$ cat config.mk
export PLATFORM = asap7
export DESIGN_NAME = traffic_light_controller_param
export DESIGN_NICKNAME = d
export VERILOG_FILES = /design/src/rtl/traffic_light_controller_param.sv
export SDC_FILE = /design/constraint.sdc
export NUM_CORES = 1
export LEC_CHECK = 0
export BUFFER_PORTS_ARGS = -buffer_cell BUFx2_ASAP7_75t_R
export CORE_MARGIN = 1
export CORE_UTILIZATION = 43
export CORNER = TC
export DETAILED_ROUTE_END_ITERATION = 8
export GPL_TIMING_DRIVEN = 0
export PLACE_DENSITY_LB_ADDON = 0.2
export SYNTH_ARGS = -nofsm -noshare
export SYNTH_HDL_FRONTEND = slang
export SYNTH_SLANG_ARGS = --single-unit
$ cat constraint.sdc
# times in ps, capacitances in fF
create_clock -name clk -period 820 [get_ports clk]
set_clock_uncertainty 15 [all_clocks]
set_input_delay 164 -clock clk [delete_from_list [all_inputs] [get_ports clk]]
set_output_delay 164 -clock clk [all_outputs]
set_load 5 [all_outputs]
$ cat src/rtl/traffic_light_controller_param.sv
`default_nettype none
// ============================================================================
// traffic_light_controller_param: highway/local-road controller with timed
// phases, local green extension, pedestrian walk and night flashing. Rev 1.0
// ============================================================================
module traffic_light_controller_param #(
   parameter int HW_GREEN_MIN = 25,
   parameter int LR_GREEN_MIN = 10,
   parameter int LR_GREEN_MAX = 25,
   parameter int YELLOW_LEN   = 5,
   parameter int ALL_RED_LEN  = 1,
   parameter int FLASH_HALF   = 4,
   parameter int CNT_W        = 8
) (
   input  logic       clk,
   input  logic       rst,
   input  logic       lr_has_car,
   input  logic       ped_req,
   input  logic       night_mode,
   output logic [2:0] hw_light,
   output logic [2:0] lr_light,
   output logic       ped_walk,
   output logic [3:0] state
);

   localparam logic [3:0] c_IDLE    = 4'd0;
   localparam logic [3:0] c_HW_MIN  = 4'd1;
   localparam logic [3:0] c_HW_FREE = 4'd2;
   localparam logic [3:0] c_HW_YEL  = 4'd3;
   localparam logic [3:0] c_AR_1    = 4'd4;
   localparam logic [3:0] c_LR_GRN  = 4'd5;
   localparam logic [3:0] c_LR_YEL  = 4'd6;
   localparam logic [3:0] c_AR_2    = 4'd7;
   localparam logic [3:0] c_FLASH   = 4'd8;

   localparam logic [2:0] c_OFF = 3'b000;
   localparam logic [2:0] c_GRN = 3'b001;
   localparam logic [2:0] c_YEL = 3'b010;
   localparam logic [2:0] c_RED = 3'b100;

   localparam logic [CNT_W-1:0] c_HWG_LAST   = CNT_W'(HW_GREEN_MIN - 1);
   localparam logic [CNT_W-1:0] c_LRMIN_LAST = CNT_W'(LR_GREEN_MIN - 1);
   localparam logic [CNT_W-1:0] c_LRMAX_LAST = CNT_W'(LR_GREEN_MAX - 1);
   localparam logic [CNT_W-1:0] c_YEL_LAST   = CNT_W'(YELLOW_LEN - 1);
   localparam logic [CNT_W-1:0] c_AR_LAST    = CNT_W'(ALL_RED_LEN - 1);
   localparam logic [CNT_W-1:0] c_FL_LAST    = CNT_W'(FLASH_HALF - 1);

   logic [3:0]       r_state;
   logic [CNT_W-1:0] r_cnt;
   logic [2:0]       r_hw;
   logic [2:0]       r_lr;
   logic             r_walk;
   logic             r_ped;
   logic             r_flash_on;

   logic [3:0]       w_nstate;
   logic             w_entry;
   logic             w_flash_wrap;
   logic             w_flash_on_nxt;
   logic [CNT_W-1:0] w_cnt_nxt;
   logic [2:0]       w_hw_nxt;
   logic [2:0]       w_lr_nxt;
   logic             w_walk_nxt;
   logic             w_ped_nxt;

   always_comb begin
      w_nstate = r_state;
      case (r_state)
         c_IDLE:    w_nstate = night_mode ? c_FLASH : c_HW_MIN;
         c_HW_MIN:  if (r_cnt == c_HWG_LAST)
                       w_nstate = (lr_has_car || r_ped) ? c_HW_YEL : c_HW_FREE;
         c_HW_FREE: if (night_mode)               w_nstate = c_FLASH;
                    else if (lr_has_car || r_ped) w_nstate = c_HW_YEL;
         c_HW_YEL:  if (r_cnt == c_YEL_LAST) w_nstate = c_AR_1;
         c_AR_1:    if (r_cnt == c_AR_LAST)  w_nstate = c_LR_GRN;
         // Extension ends as soon as the road is empty past the minimum, or at the hard cap.
         c_LR_GRN:  if (((r_cnt >= c_LRMIN_LAST) && !lr_has_car) || (r_cnt == c_LRMAX_LAST))
                       w_nstate = c_LR_YEL;
         c_LR_YEL:  if (r_cnt == c_YEL_LAST) w_nstate = c_AR_2;
         c_AR_2:    if (r_cnt == c_AR_LAST)  w_nstate = c_HW_MIN;
         c_FLASH:   if (!night_mode)         w_nstate = c_AR_2;
         default:   w_nstate = c_IDLE;
      endcase
   end

   always_comb begin
      w_entry        = (w_nstate != r_state);
      w_flash_wrap   = (r_state == c_FLASH) && (r_cnt == c_FL_LAST);
      w_flash_on_nxt = w_entry ? 1'b1 : (w_flash_wrap ? ~r_flash_on : r_flash_on);

      if (w_entry || w_flash_wrap)
         w_cnt_nxt = '0;
      else if (r_state == c_HW_FREE)
         w_cnt_nxt = r_cnt;
      else
         w_cnt_nxt = r_cnt + 1'b1;

      w_hw_nxt = c_OFF;
      w_lr_nxt = c_OFF;
      case (w_nstate)
         c_HW_MIN, c_HW_FREE: begin w_hw_nxt = c_GRN; w_lr_nxt = c_RED; end
         c_HW_YEL:            begin w_hw_nxt = c_YEL; w_lr_nxt = c_RED; end
         c_AR_1, c_AR_2:      begin w_hw_nxt = c_RED; w_lr_nxt = c_RED; end
         c_LR_GRN:            begin w_hw_nxt = c_RED; w_lr_nxt = c_GRN; end
         c_LR_YEL:            begin w_hw_nxt = c_RED; w_lr_nxt = c_YEL; end
         c_FLASH:             if (w_flash_on_nxt) begin w_hw_nxt = c_YEL; w_lr_nxt = c_RED; end
         default:             ;
      endcase

      // Walk is granted from the request latched before LR_GREEN, held for the whole green.
      if (w_nstate == c_LR_GRN)
         w_walk_nxt = (r_state == c_LR_GRN) ? r_walk : r_ped;
      else
         w_walk_nxt = 1'b0;

      if (w_entry && (w_nstate == c_LR_GRN))
         w_ped_nxt = 1'b0;
      else if (ped_req && (r_state != c_LR_GRN))
         w_ped_nxt = 1'b1;
      else
         w_ped_nxt = r_ped;
   end

   always_ff @(posedge clk or posedge rst) begin
      if (rst) begin
         r_state    <= c_IDLE;
         r_cnt      <= '0;
         r_hw       <= c_OFF;
         r_lr       <= c_OFF;
         r_walk     <= 1'b0;
         r_ped      <= 1'b0;
         r_flash_on <= 1'b0;
      end else begin
         r_state    <= w_nstate;
         r_cnt      <= w_cnt_nxt;
         r_hw       <= w_hw_nxt;
         r_lr       <= w_lr_nxt;
         r_walk     <= w_walk_nxt;
         r_ped      <= w_ped_nxt;
         r_flash_on <= w_flash_on_nxt;
      end
   end

   assign state    = r_state;
   assign hw_light = r_hw;
   assign lr_light = r_lr;
   assign ped_walk = r_walk;

   a_no_conflict: assert property (@(posedge clk) disable iff (rst)
      !((hw_light[1:0] != 2'b00) && (lr_light[1:0] != 2'b00)));

endmodule

`default_nettype wire

==> impl_summary.log, run 1 <==
[metrics] Achievable Freq: 2460 MHz
[metrics] wire length of the first global-routing pass: between 600 and 700 um
[metrics] clock tree from TritonCTS: built
[metrics] Routed M4 length: 31 um
[metrics] die height: 8.94 um
[metrics] post-route design area: 24.5 um^2
[metrics] Bufs and invs on worst path: 4
[metrics] Via Count: 1515
[metrics] setup violation total in the final timing report: 0
[metrics] number of top-level design ports: 16
[metrics] area growth from synthesis to layout: 18.3%
[metrics] core area: between 40 and 50 um^2
[metrics] residual DRC count: 0
[metrics] worst hold margin: approximately 55 ps
[metrics] transition time at the pin with the least slew margin: 173 ps
[metrics] crit path cell chain: BUFx3, INVx1, BUFx2, BUFx2
[metrics] post-layout instance count excluding filler cells: 239
[metrics] Min-Delay Path Class: reg2reg
[metrics] Sum Neg Setup Slack: 0 ps
[metrics] cell with the most instances after synthesis: DFFASRHQNx1_ASAP7_75t_R
[metrics] final-report hold violation count: 0
[metrics] hold buffers post-CTS: 0
[metrics] Syn Inst Count: 151
[metrics] list of most frequent post-synthesis cells: DFFASRHQNx1_ASAP7_75t_R (20), INVx1_ASAP7_75t_R (18), AND2x2_ASAP7_75t_R (9), AND3x1_ASAP7_75t_R (9)
[metrics] largest fanout on the critical path: 10
[metrics] prevailing post-synth register cell: DFFASRHQNx1_ASAP7_75t_R
[metrics] run status: finished, final reports clean
[metrics] Tot Pwr: 0.181 mW
[metrics] crit path max-delay cell type: DFFASRHQNx1_ASAP7_75t_R
[metrics] number of buffers inserted during clock tree synthesis: 3
[metrics] latest clock arrival within the worst-skew pair: 48 ps
[metrics] fraction of layout cells with a size suffix above 1: 0.333
[metrics] remaining number of nets flagged by the antenna check after routing: 0
[metrics] Cell Area, Synth: around 21 um^2
[metrics] Relative slew margins: 0.459
[metrics] Die Footprint: 79.9 um^2
[metrics] post-detailed-route wirelength per cell: between 1.5 and 2 um
[metrics] Cells after DPL: 235
[metrics] Inserted Diodes: 0
[metrics] vias in the first global route: 1342
[metrics] first drt pass iteration count: 2
[metrics] cell types with the largest area share after synthesis: DFFASRHQNx1_ASAP7_75t_R (37%), XNOR2x2_ASAP7_75t_R (3.9%), AND2x2_ASAP7_75t_R (3.8%)
[metrics] fraction of the yosys area taken by sequential cells: 0.366
[metrics] drt first-iter violations: 51
[metrics] FF+latch count, synth: 20
[metrics] P_leak: approximately 18 nW
[metrics] clock root buffer: BUFx2_ASAP7_75t_R
[metrics] M2 wire length: 147 um
[metrics] maximum number of pins on one net before global-route repair: 21
[metrics] share of the clock period used by the worst path after layout: 0.495
[metrics] most used cell, CP: BUFx2_ASAP7_75t_R
[metrics] unrepaired setup endpoints after global routing: false
[metrics] H-tree Lvls: 1
[metrics] number of cells upsized or downsized after cts: 0
[metrics] largest area contributor in the synthesized netlist: DFFASRHQNx1_ASAP7_75t_R
[metrics] Placed Instance Area: 24.1 um^2
[metrics] total setup buffers inserted after CTS: 0
[metrics] delay of the slowest cell on the worst path: 62 ps
[metrics] Horiz. Die Dim: 8.94 um
[metrics] highest metal layer with signal wires: M5
[metrics] power density normalized to cell area: approximately 7400 nW/um^2
[metrics] MaxCap Viol Count: 0
[metrics] Clock Tree Buf Depth: 2
[metrics] ratio of routed vias to standard cells: 6.34
[metrics] synthesized area per cell: 0.137 um^2
[metrics] Clk pin slew, worst setup/hold paths: 36 ps
[metrics] total global routing track utilization: 0.0620
[metrics] CP Class: reg2out
[metrics] routed length on M3: 190 um
[metrics] overflow left after global routing: 0
[metrics] library cells used by synthesis: 38
[metrics] nature of the critical path endpoint: output pin
[metrics] HPWL after DPL: 290 um
[metrics] synth warn: 1
[metrics] clk sink count: 20
[metrics] port bufs: 15
[metrics] Required @ worst endpoint: 641 ps
[metrics] GPL Wtd Cong: about 0.50
[metrics] CP startpoint kind: register
[metrics] time the worst path needs with I/O delays and setup: ~400 ps
[metrics] arrival time at the worst endpoint: 227 ps
[metrics] fin nets: ~200
[metrics] Initial Util: 0.447
[metrics] fin. max-slew vios: 0
[metrics] routed wire length: 380 um
[metrics] row count: 25
[metrics] share of the synthesized area in the top cell type: 0.366
[metrics] gate family responsible for the most delay along the worst path: buffers and inverters
[metrics] proportion of register bits with asynchronous set or reset after synthesis: 1.00
[metrics] worst-case vdd ir drop: 1.35 mV
[worst reg2reg max path, stage by stage, from the launching register on]
cell and delay [ps]:
DFFASRHQNx1_ASAP7_75t_R 82, AND4x2_ASAP7_75t_R 54, AND5x2_ASAP7_75t_R 52, NOR3x1_ASAP7_75t_R 24
OR5x1_ASAP7_75t_R 56, OAI21x1_ASAP7_75t_R 28, AND3x2_ASAP7_75t_R 45, AND3x1_ASAP7_75t_R 30
[final timing paths]
kind	depth (start not counted)	startpoint	slack (ps)	end
max	4	hw_light[2]	414	state[2]
max reg2reg	7	r_cnt[2]	420	r_cnt[3]
max in group asynchronous	2	rst	621	state[0]
min	2	ped_walk	55	ped_walk
min reg2reg	2	ped_walk	55	ped_walk
min in group asynchronous	2	rst	139	ped_walk
[cells in the final DEF, fill, tap and decap left out, drive strengths merged, types with 8 or more instances in the layout]
master and count:
BUF 31, DFFASRHQN 20, TIEHI 20, INV 19, AND3 10, AND2 9
AND4 9, OR3 8, NAND2 8
[state kept, by name (all words and copies together), names as in the netlist]
name,cells
r_ped,1
r_flash_on,1
ped_walk,1
state,3
hw_light,3
r_cnt,8
lr_light,3
[where the power goes]
group          total [mW]  internal, mW  switching (mW)
sequential         0.0373        0.0341         0.00322
clock              0.0169       0.00787         0.00900
combinational       0.127        0.0538          0.0729
[final cells by class]
| cell class | instances | area [um^2] |
|---|---|---|
| inverters | 19 | 0.846 |
| plain buffers | 12 | 1.14 |
| repair buffers | 15 | 1.09 |
| multi-input cells | 99 | 11.1 |
| flip-flops and latches | 20 | 7.58 |
| fillers | 250 | 21.8 |
| tie cells | 20 | 0.875 |
| well taps | 50 | 1.46 |
| clock buffers | 4 | 0.394 |
[metrics by stage]
stage / setup slack, ps / utilization
2_1_floorplan: 413 / -
3_3_place_gp: 374 / 0.520
3_5_place_dp: 371 / 0.520
4_1_cts: 415 / 0.529
5_1_grt: 405 / 0.529
6_report: 414 / 0.529
[per-layer routing]
metal | track usage | vias to the layer above
M1 | - | 580
M2 | 0.145 | 845
M3 | 0.122 | 78
M4 | 0.0173 | 12
M5 | 0.0176 | 0
M6 | 0 | 0
M7 | 0 | -
[cells by family after synthesis]
logic type             after synthesis  synth area share
AND/OR/NAND/NOR                     66             0.327
XOR/XNOR                             8            0.0627
AO/OA/AOI/OAI                       25             0.146
flip-flops                          20             0.366
other                                1           0.00211
buffers and inverters               31            0.0958
Power figures use the tool's default switching activity.
==> run 2, diff against run 1 <==
==> constraint.sdc (replaced) <==
# times in ps, capacitances in fF
create_clock -name clk -period 374 [get_ports clk]
set_clock_uncertainty 15 [all_clocks]
set_input_delay 74.8 -clock clk [delete_from_list [all_inputs] [get_ports clk]]
set_output_delay 74.8 -clock clk [all_outputs]
set_load 5 [all_outputs]
==> run 2 against run 1 <==
Effect of this change: sequential power up 120%; routed wire length increased by 2.1%; power increased by 120%; count of clock-buffer cells in the layout is the same; register-to-register slack worse by 410 ps; die area stayed put; final area up 2.3%; largest cell class unchanged; largest power group unchanged.
==> impl_summary.log, run 2 (same netlist as run 1, synthesis figures left out) <==
[metrics] run status: finished, final reports clean (unchanged)
[metrics] post-layout instance count excluding filler cells: 244 (was 239)
[metrics] fin nets: 200 (was 195)
[metrics] crit path max-delay cell type: DFFASRHQNx1_ASAP7_75t_R (unchanged)
[metrics] total global routing track utilization: 0.0626 (was 0.0620)
[metrics] HPWL after DPL: 290 um (unchanged)
[metrics] die height: 8.94 um (unchanged)
[metrics] crit path cell chain: INVx1, AND5x2, AOI21x1, OR5x1, OR3x1, NAND3x2, AO221x2 (was BUFx3, INVx1, BUFx2, BUFx2)
[metrics] M2 wire length: 153 um (was 147 um)
[metrics] port bufs: 15 (unchanged)
[metrics] delay of the slowest cell on the worst path: 84 ps (was 62 ps)
[metrics] post-detailed-route wirelength per cell: 1.59 um (about the same)
[metrics] worst hold margin: 27.9 ps (was 55.2 ps)
[metrics] Relative slew margins: 0.460 (was 0.459)
[metrics] setup violation total in the final timing report: 0 (unchanged)
[metrics] Min-Delay Path Class: in2reg (was reg2reg)
[metrics] maximum number of pins on one net before global-route repair: 21 (unchanged)
[metrics] transition time at the pin with the least slew margin: 173 ps (about the same)
[metrics] clock tree from TritonCTS: built (unchanged)
[metrics] largest fanout on the critical path: 6 (was 10)
[metrics] clk sink count: 20 (unchanged)
[metrics] most common library cell in the layout ignoring fill and taps: BUFx2_ASAP7_75t_R (unchanged)
[metrics] overflow left after global routing: 0 (unchanged)
[metrics] wire length of the first global-routing pass: 633 um (was 625 um)
[metrics] number of buffers inserted during clock tree synthesis: 3 (unchanged)
[metrics] beginning of the critical path: r_cnt[3] (was hw_light[2])
[metrics] Clk pin slew, worst setup/hold paths: 35 ps (was 36 ps)
[metrics] row count: 25 (unchanged)
[metrics] Achievable Freq: 2730 MHz
[metrics] Clock Tree Buf Depth: 2 (unchanged)
[metrics] latest clock arrival within the worst-skew pair: 48 ps (about the same)
[metrics] power density normalized to cell area: 16200 nW/um^2 (was 7390 nW/um^2)
[metrics] gate family responsible for the most delay along the worst path: simple AND/OR/NAND/NOR gates (was buffers and inverters)
[metrics] worst-case vdd ir drop: 3.30 mV (was 1.35 mV)
[metrics] CP startpoint kind: register (unchanged)
[metrics] Initial Util: 0.447 (unchanged)
[metrics] CP Class: reg2reg (was reg2out)
[metrics] clock root buffer: BUFx2_ASAP7_75t_R (unchanged)
[metrics] fraction of layout cells with a size suffix above 1: 0.371 (was 0.333)
[metrics] Inserted Diodes: 0 (unchanged)
[metrics] remaining number of nets flagged by the antenna check after routing: 0 (unchanged)
[metrics] routed wire length: 388 um (was 380 um)
[metrics] drt first-iter violations: 57 (was 51)
[metrics] Die Footprint: 79.9 um^2 (unchanged)
[metrics] arrival time at the worst endpoint: 383 ps (was 227 ps)
[metrics] Required @ worst endpoint: 391 ps (was 641 ps)
[metrics] share of the clock period used by the worst path after layout: 0.979
[metrics] fin. max-slew vios: 0 (unchanged)
[metrics] time the worst path needs with I/O delays and setup: 366 ps
[metrics] core area: 46.3 um^2 (unchanged)
[metrics] number of top-level design ports: 16 (unchanged)
[metrics] Horiz. Die Dim: 8.94 um (unchanged)
[metrics] final-report hold violation count: 0 (unchanged)
[metrics] Routed M4 length: 29 um (was 31 um)
[metrics] P_leak: 19.2 nW (was 18.1 nW)
[metrics] nature of the critical path endpoint: register (was output pin)
[metrics] residual DRC count: 0 (unchanged)
[metrics] MaxCap Viol Count: 0 (unchanged)
[metrics] worst hold start: ped_req (was ped_walk)
[metrics] hold buffers post-CTS: 0 (unchanged)
[metrics] leading cell types in the layout, fill and taps excluded: BUFx2_ASAP7_75t_R (22), DFFASRHQNx1_ASAP7_75t_R (20), TIEHIx1_ASAP7_75t_R (20), INVx1_ASAP7_75t_R (15), BUFx3_ASAP7_75t_R (10) (was BUFx2_ASAP7_75t_R (23), DFFASRHQNx1_ASAP7_75t_R (20), TIEHIx1_ASAP7_75t_R (20), INVx1_ASAP7_75t_R (18))
[metrics] GPL Wtd Cong: 0.500 (unchanged)
[metrics] most flop-heavy register: r_cnt (unchanged)
[metrics] final core utilization: 0.540 (was 0.529)
[metrics] area growth from synthesis to layout: 20.9% (was 18.3%)
[metrics] first drt pass iteration count: 4 (was 2)
[metrics] flip-flop count of the largest register, all copies and words added: 8 (unchanged)
[metrics] worst reg2reg startpoint: r_cnt[3] (was r_cnt[2])
[metrics] H-tree Lvls: 1 (unchanged)
[metrics] routed length on M3: 194 um (was 190 um)
[metrics] Via Count: 1520 (was 1515)
[metrics] Cells after DPL: 235 (unchanged)
[metrics] ratio of routed vias to standard cells: 6.23 (was 6.34)
[metrics] Bufs and invs on worst path: 1 (was 4)
[metrics] vias in the first global route: 1362 (was 1342)
[metrics] unrepaired setup endpoints after global routing: false (unchanged)
run 2: worst paths after layout:
check / end / slack, ps / cells past startpoint
max: lr_light[2] / 8 / 7
min: r_ped / 28 / 3
max reg2reg: lr_light[2] / 8 / 7
min reg2reg: ped_walk / 55 / 2
max in group asynchronous: state[0] / 264 / 2
min in group asynchronous: ped_walk / 50 / 2
run 2: metal layers:
layer / part of all wire / vias up / GRT usage
M1: - / 590 / -
M2: 0.39 / 841 / 0.145
M3: 0.50 / 75 / 0.124
M4: 0.075 / 14 / 0.0173
M5: 0.028 / 0 / 0.0176
M6: 0 / 0 / 0
M7: 0 / - / 0
run 2: area by class of cell:
class,count,area (um^2)
Tap cell,50,1.46
Tie cell,20,0.875
Timing Repair Buffer,21,1.62
Inverter,19,0.889
Multi-Input combinational cell,99,11.2
Fill cell,252,21.3
Clock buffer,4,0.394
Buffer,11,1.01
Sequential cell,20,7.58
run 2: metrics by stage:
| step | cell area [um^2] | power, mW | setup TNS [ps] | worst slack [ps] |
|---|---|---|---|---|
| 2_1_floorplan | 21.5 | 0.322 | 0 | 4.35 |
| 3_5_place_dp | 24.1 | 0.361 | -133 | -19.2 |
| 5_1_grt | 25.0 | 0.421 | 0 | 0.120 |
| 4_1_cts | 25.0 | 0.405 | -1.12 | -1.12 |
| 3_3_place_gp | 24.1 | 0.359 | -135 | -18.1 |
| 6_report | 25.0 | 0.406 | 0 | 7.93 |
run 2: where the power goes:
group | leakage [nW] | switching, mW | internal (mW)
sequential | 3.15 | 0.00666 | 0.0748
combinational | 15.6 | 0.163 | 0.125
clock | 0.443 | 0.0196 | 0.0172
run 2: tightest hold or removal path, delay by kind of cell:
kind,cells,cell delay (ps)
compound gates,1,10
buf+inv,1,16
simple gates,1,9
run 2: what timing repair did:
item                       4_1_cts  5_1_grt
pin swaps                        5        4
setup endpoints to repair       12        4
setup buffers                    5        1
resized for setup                2        4
==> run 3, diff against run 2 <==
--- a/config.mk
+++ b/config.mk
@@ -6,6 +6,8 @@
 export NUM_CORES = 1
 export LEC_CHECK = 0
 export BUFFER_PORTS_ARGS = -buffer_cell BUFx2_ASAP7_75t_R
+export CELL_PAD_IN_SITES_DETAIL_PLACEMENT = 1
+export CELL_PAD_IN_SITES_GLOBAL_PLACEMENT = 1
 export CORE_MARGIN = 1
 export CORE_UTILIZATION = 43
 export CORNER = TC
==> run 3 against run 2 <==
Effect of this change: utilization increased by 0.82 points; sequential cell count unchanged; cell count increased by 1.6%; clock power about the same; final area increased by 1.5%; critical path type unchanged; critical endpoint is now r_cnt[6]; largest cell class unchanged; largest power group unchanged.
==> impl_summary.log, run 3 (same netlist as run 1, synthesis figures left out) <==
[metrics] Relative slew margins: 0.466 (was 0.460)
[metrics] Layout fillers: 345 (was 252)
[metrics] clock tree from TritonCTS: built (unchanged)
[metrics] Min-Delay Path Class: in2reg (unchanged)
[metrics] overflow left after global routing: 0 (unchanged)
[metrics] number of buffers inserted during clock tree synthesis: 3 (unchanged)
[metrics] CP startpoint kind: register (unchanged)
[metrics] most flop-heavy register: r_cnt (unchanged)
[metrics] Bufs and invs on worst path: 1 (unchanged)
[metrics] leading cell types in the layout, fill and taps excluded: BUFx2_ASAP7_75t_R (21), DFFASRHQNx1_ASAP7_75t_R (20), TIEHIx1_ASAP7_75t_R (20), INVx1_ASAP7_75t_R (15), BUFx3_ASAP7_75t_R (15) (was BUFx2_ASAP7_75t_R (22), DFFASRHQNx1_ASAP7_75t_R (20), TIEHIx1_ASAP7_75t_R (20), INVx1_ASAP7_75t_R (15), BUFx3_ASAP7_75t_R (10))
[metrics] area growth from synthesis to layout: 22.8% (was 20.9%)
[metrics] crit path cell chain: AND4x2, AND5x2, NOR3x1, OR5x1, OR3x1, BUFx3, AND3x4, AND2x2 (was INVx1, AND5x2, AOI21x1, OR5x1, OR3x1, NAND3x2, AO221x2)
[metrics] latest clock arrival within the worst-skew pair: 48 ps (about the same)
[metrics] wire length of the first global-routing pass: 692 um (was 633 um)
[metrics] core area: 46.3 um^2 (unchanged)
[metrics] H-tree Lvls: 1 (unchanged)
[metrics] area used by multi-input combinational logic: 11.2 um^2 (unchanged)
[metrics] Initial Util: 0.447 (unchanged)
[metrics] HPWL after DPL: 323 um (was 290 um)
[metrics] port bufs: 15 (unchanged)
[metrics] final-report hold violation count: 0 (unchanged)
[metrics] fin. max-slew vios: 0 (unchanged)
[metrics] P_leak: 19.9 nW (was 19.2 nW)
[metrics] delay of the slowest cell on the worst path: 73 ps (was 84 ps)
[metrics] routed length on M3: 219 um (was 194 um)
[metrics] time the worst path needs with I/O delays and setup: 367 ps (was 366 ps)
[metrics] number of top-level design ports: 16 (unchanged)
[metrics] flip-flop count of the largest register, all copies and words added: 8 (unchanged)
[metrics] nature of the critical path endpoint: register (unchanged)
[metrics] M2 wire length: 175 um (was 153 um)
[metrics] residual DRC count: 0 (unchanged)
[metrics] share of the clock period used by the worst path after layout: 0.981 (was 0.979)
[metrics] Routed M4 length: 25 um (was 29 um)
[metrics] power density normalized to cell area: 16400 nW/um^2 (was 16200 nW/um^2)
[metrics] crit path max-delay cell type: DFFASRHQNx1_ASAP7_75t_R (unchanged)
[metrics] MaxCap Viol Count: 0 (unchanged)
[metrics] most common library cell in the layout ignoring fill and taps: BUFx2_ASAP7_75t_R (unchanged)
[metrics] first drt pass iteration count: 2 (was 4)
[metrics] Inserted Diodes: 0 (unchanged)
[metrics] routed wire length: 430 um (was 388 um)
[metrics] clk sink count: 20 (unchanged)
[metrics] post-route design area: 25.4 um^2 (was 25.0 um^2)
[metrics] post-detailed-route wirelength per cell: 1.73 um (was 1.59 um)
[metrics] clock root buffer: BUFx2_ASAP7_75t_R (unchanged)
[metrics] worst-case vdd ir drop: 3.41 mV (was 3.30 mV)
[metrics] maximum number of pins on one net before global-route repair: 21 (unchanged)
[metrics] worst hold margin: 28.3 ps (was 27.9 ps)
[metrics] Required @ worst endpoint: 409 ps (was 391 ps)
[metrics] GPL Wtd Cong: 0.487 (was 0.500)
[metrics] transition time at the pin with the least slew margin: 171 ps (was 173 ps)
[metrics] Placed Instance Area: 24.1 um^2 (unchanged)
[metrics] fraction of layout cells with a size suffix above 1: 0.384 (was 0.371)
[metrics] run status: finished, final reports clean (unchanged)
[metrics] Via Count: 1549 (was 1520)
[metrics] Sum Neg Setup Slack: 0 ps (unchanged)
[metrics] fin nets: 204 (was 200)
[metrics] unrepaired setup endpoints after global routing: false (unchanged)
[metrics] total global routing track utilization: 0.0683 (was 0.0626)
[metrics] vias in the first global route: 1503 (was 1362)
[metrics] drt first-iter violations: 64 (was 57)
[metrics] row count: 25 (unchanged)
[metrics] final core utilization: 0.549 (was 0.540)
[metrics] Clock Tree Buf Depth: 2 (unchanged)
[metrics] CP Class: reg2reg (unchanged)
[metrics] die height: 8.94 um (unchanged)
[metrics] arrival time at the worst endpoint: 401 ps (was 383 ps)
[metrics] hold buffers post-CTS: 0 (unchanged)
[metrics] gate family responsible for the most delay along the worst path: simple AND/OR/NAND/NOR gates (unchanged)
[metrics] remaining number of nets flagged by the antenna check after routing: 0 (unchanged)
[metrics] Achievable Freq: 2730 MHz (about the same)
[metrics] Die Footprint: 79.9 um^2 (unchanged)
[metrics] Clk pin slew, worst setup/hold paths: 36 ps (was 35 ps)
[metrics] largest fanout on the critical path: 8 (was 6)
[metrics] ratio of routed vias to standard cells: 6.25 (was 6.23)
[metrics] setup violation total in the final timing report: 0 (unchanged)
[metrics] FF/Latch Area: 7.58 um^2 (unchanged)
[metrics] Horiz. Die Dim: 8.94 um (unchanged)
[run 3: worst paths after layout]
path | depth (start not counted) | endpoint | slack [ps] | start
max in group asynchronous | 2 | r_ped | 264 | rst
setup reg to reg | 8 | r_cnt[6] | 7 | r_cnt[7]
setup / recovery | 8 | r_cnt[6] | 7 | r_cnt[7]
min in group asynchronous | 2 | r_cnt[0] | 48 | rst
hold reg to reg | 2 | ped_walk | 55 | ped_walk
hold / removal | 3 | r_ped | 28 | ped_req
[run 3: power by group]
part / total [mW] / switching (mW) / internal, mW
Combinational: 0.298 / 0.166 / 0.132
Clock: 0.0372 / 0.0199 / 0.0173
Sequential: 0.0815 / 0.00674 / 0.0748
Total: 0.417 / 0.193 / 0.224
[run 3: worst reg2reg max path: stages, from the launching register on]
cell and delay, ps:
DFFASRHQNx1_ASAP7_75t_R 73, AND4x2_ASAP7_75t_R 43, AND5x2_ASAP7_75t_R 42, NOR3x1_ASAP7_75t_R 22, OR5x1_ASAP7_75t_R 55, OR3x1_ASAP7_75t_R 45
BUFx3_ASAP7_75t_R 25, AND3x4_ASAP7_75t_R 27, AND2x2_ASAP7_75t_R 24
[run 3: cell type report]
| class | count | share of cell area |
|---|---|---|
| repair buffers | 25 | 0.0775 |
| inverters | 19 | 0.0356 |
| well taps | 50 | 0.0574 |
| plain buffers | 11 | 0.0402 |
| flip-flops and latches | 20 | 0.299 |
| multi-input cells | 99 | 0.441 |
| tie cells | 20 | 0.0344 |
| clock buffers | 4 | 0.0155 |
[run 3: layer usage]
| layer | vias to the layer above | share of wire | GRT usage |
|---|---|---|---|
| M3 | 60 | 0.51 | 0.141 |
| M1 | 599 | - | - |
| M5 | 0 | 0.023 | 0.0132 |
| M6 | 0 | 0 | 0 |
| M2 | 878 | 0.41 | 0.160 |
| M4 | 12 | 0.058 | 0.0163 |
| M7 | - | 0 | 0 |
[run 3: timing repair]
item                       4_1_cts  5_1_grt
gates resized for setup          2        6
setup buffers                    6        4
setup endpoints to repair       12       11
pin swaps                        6       11
[run 3: through the flow]
stage          setup WS [ps]  cells  total power, mW
2_1_floorplan           4.35    170            0.322
3_3_place_gp           -19.5    235            0.360
3_5_place_dp           -23.7    235            0.363
4_1_cts                -2.36    245            0.412
5_1_grt                0.203    248            0.434
6_report                7.13    248            0.417
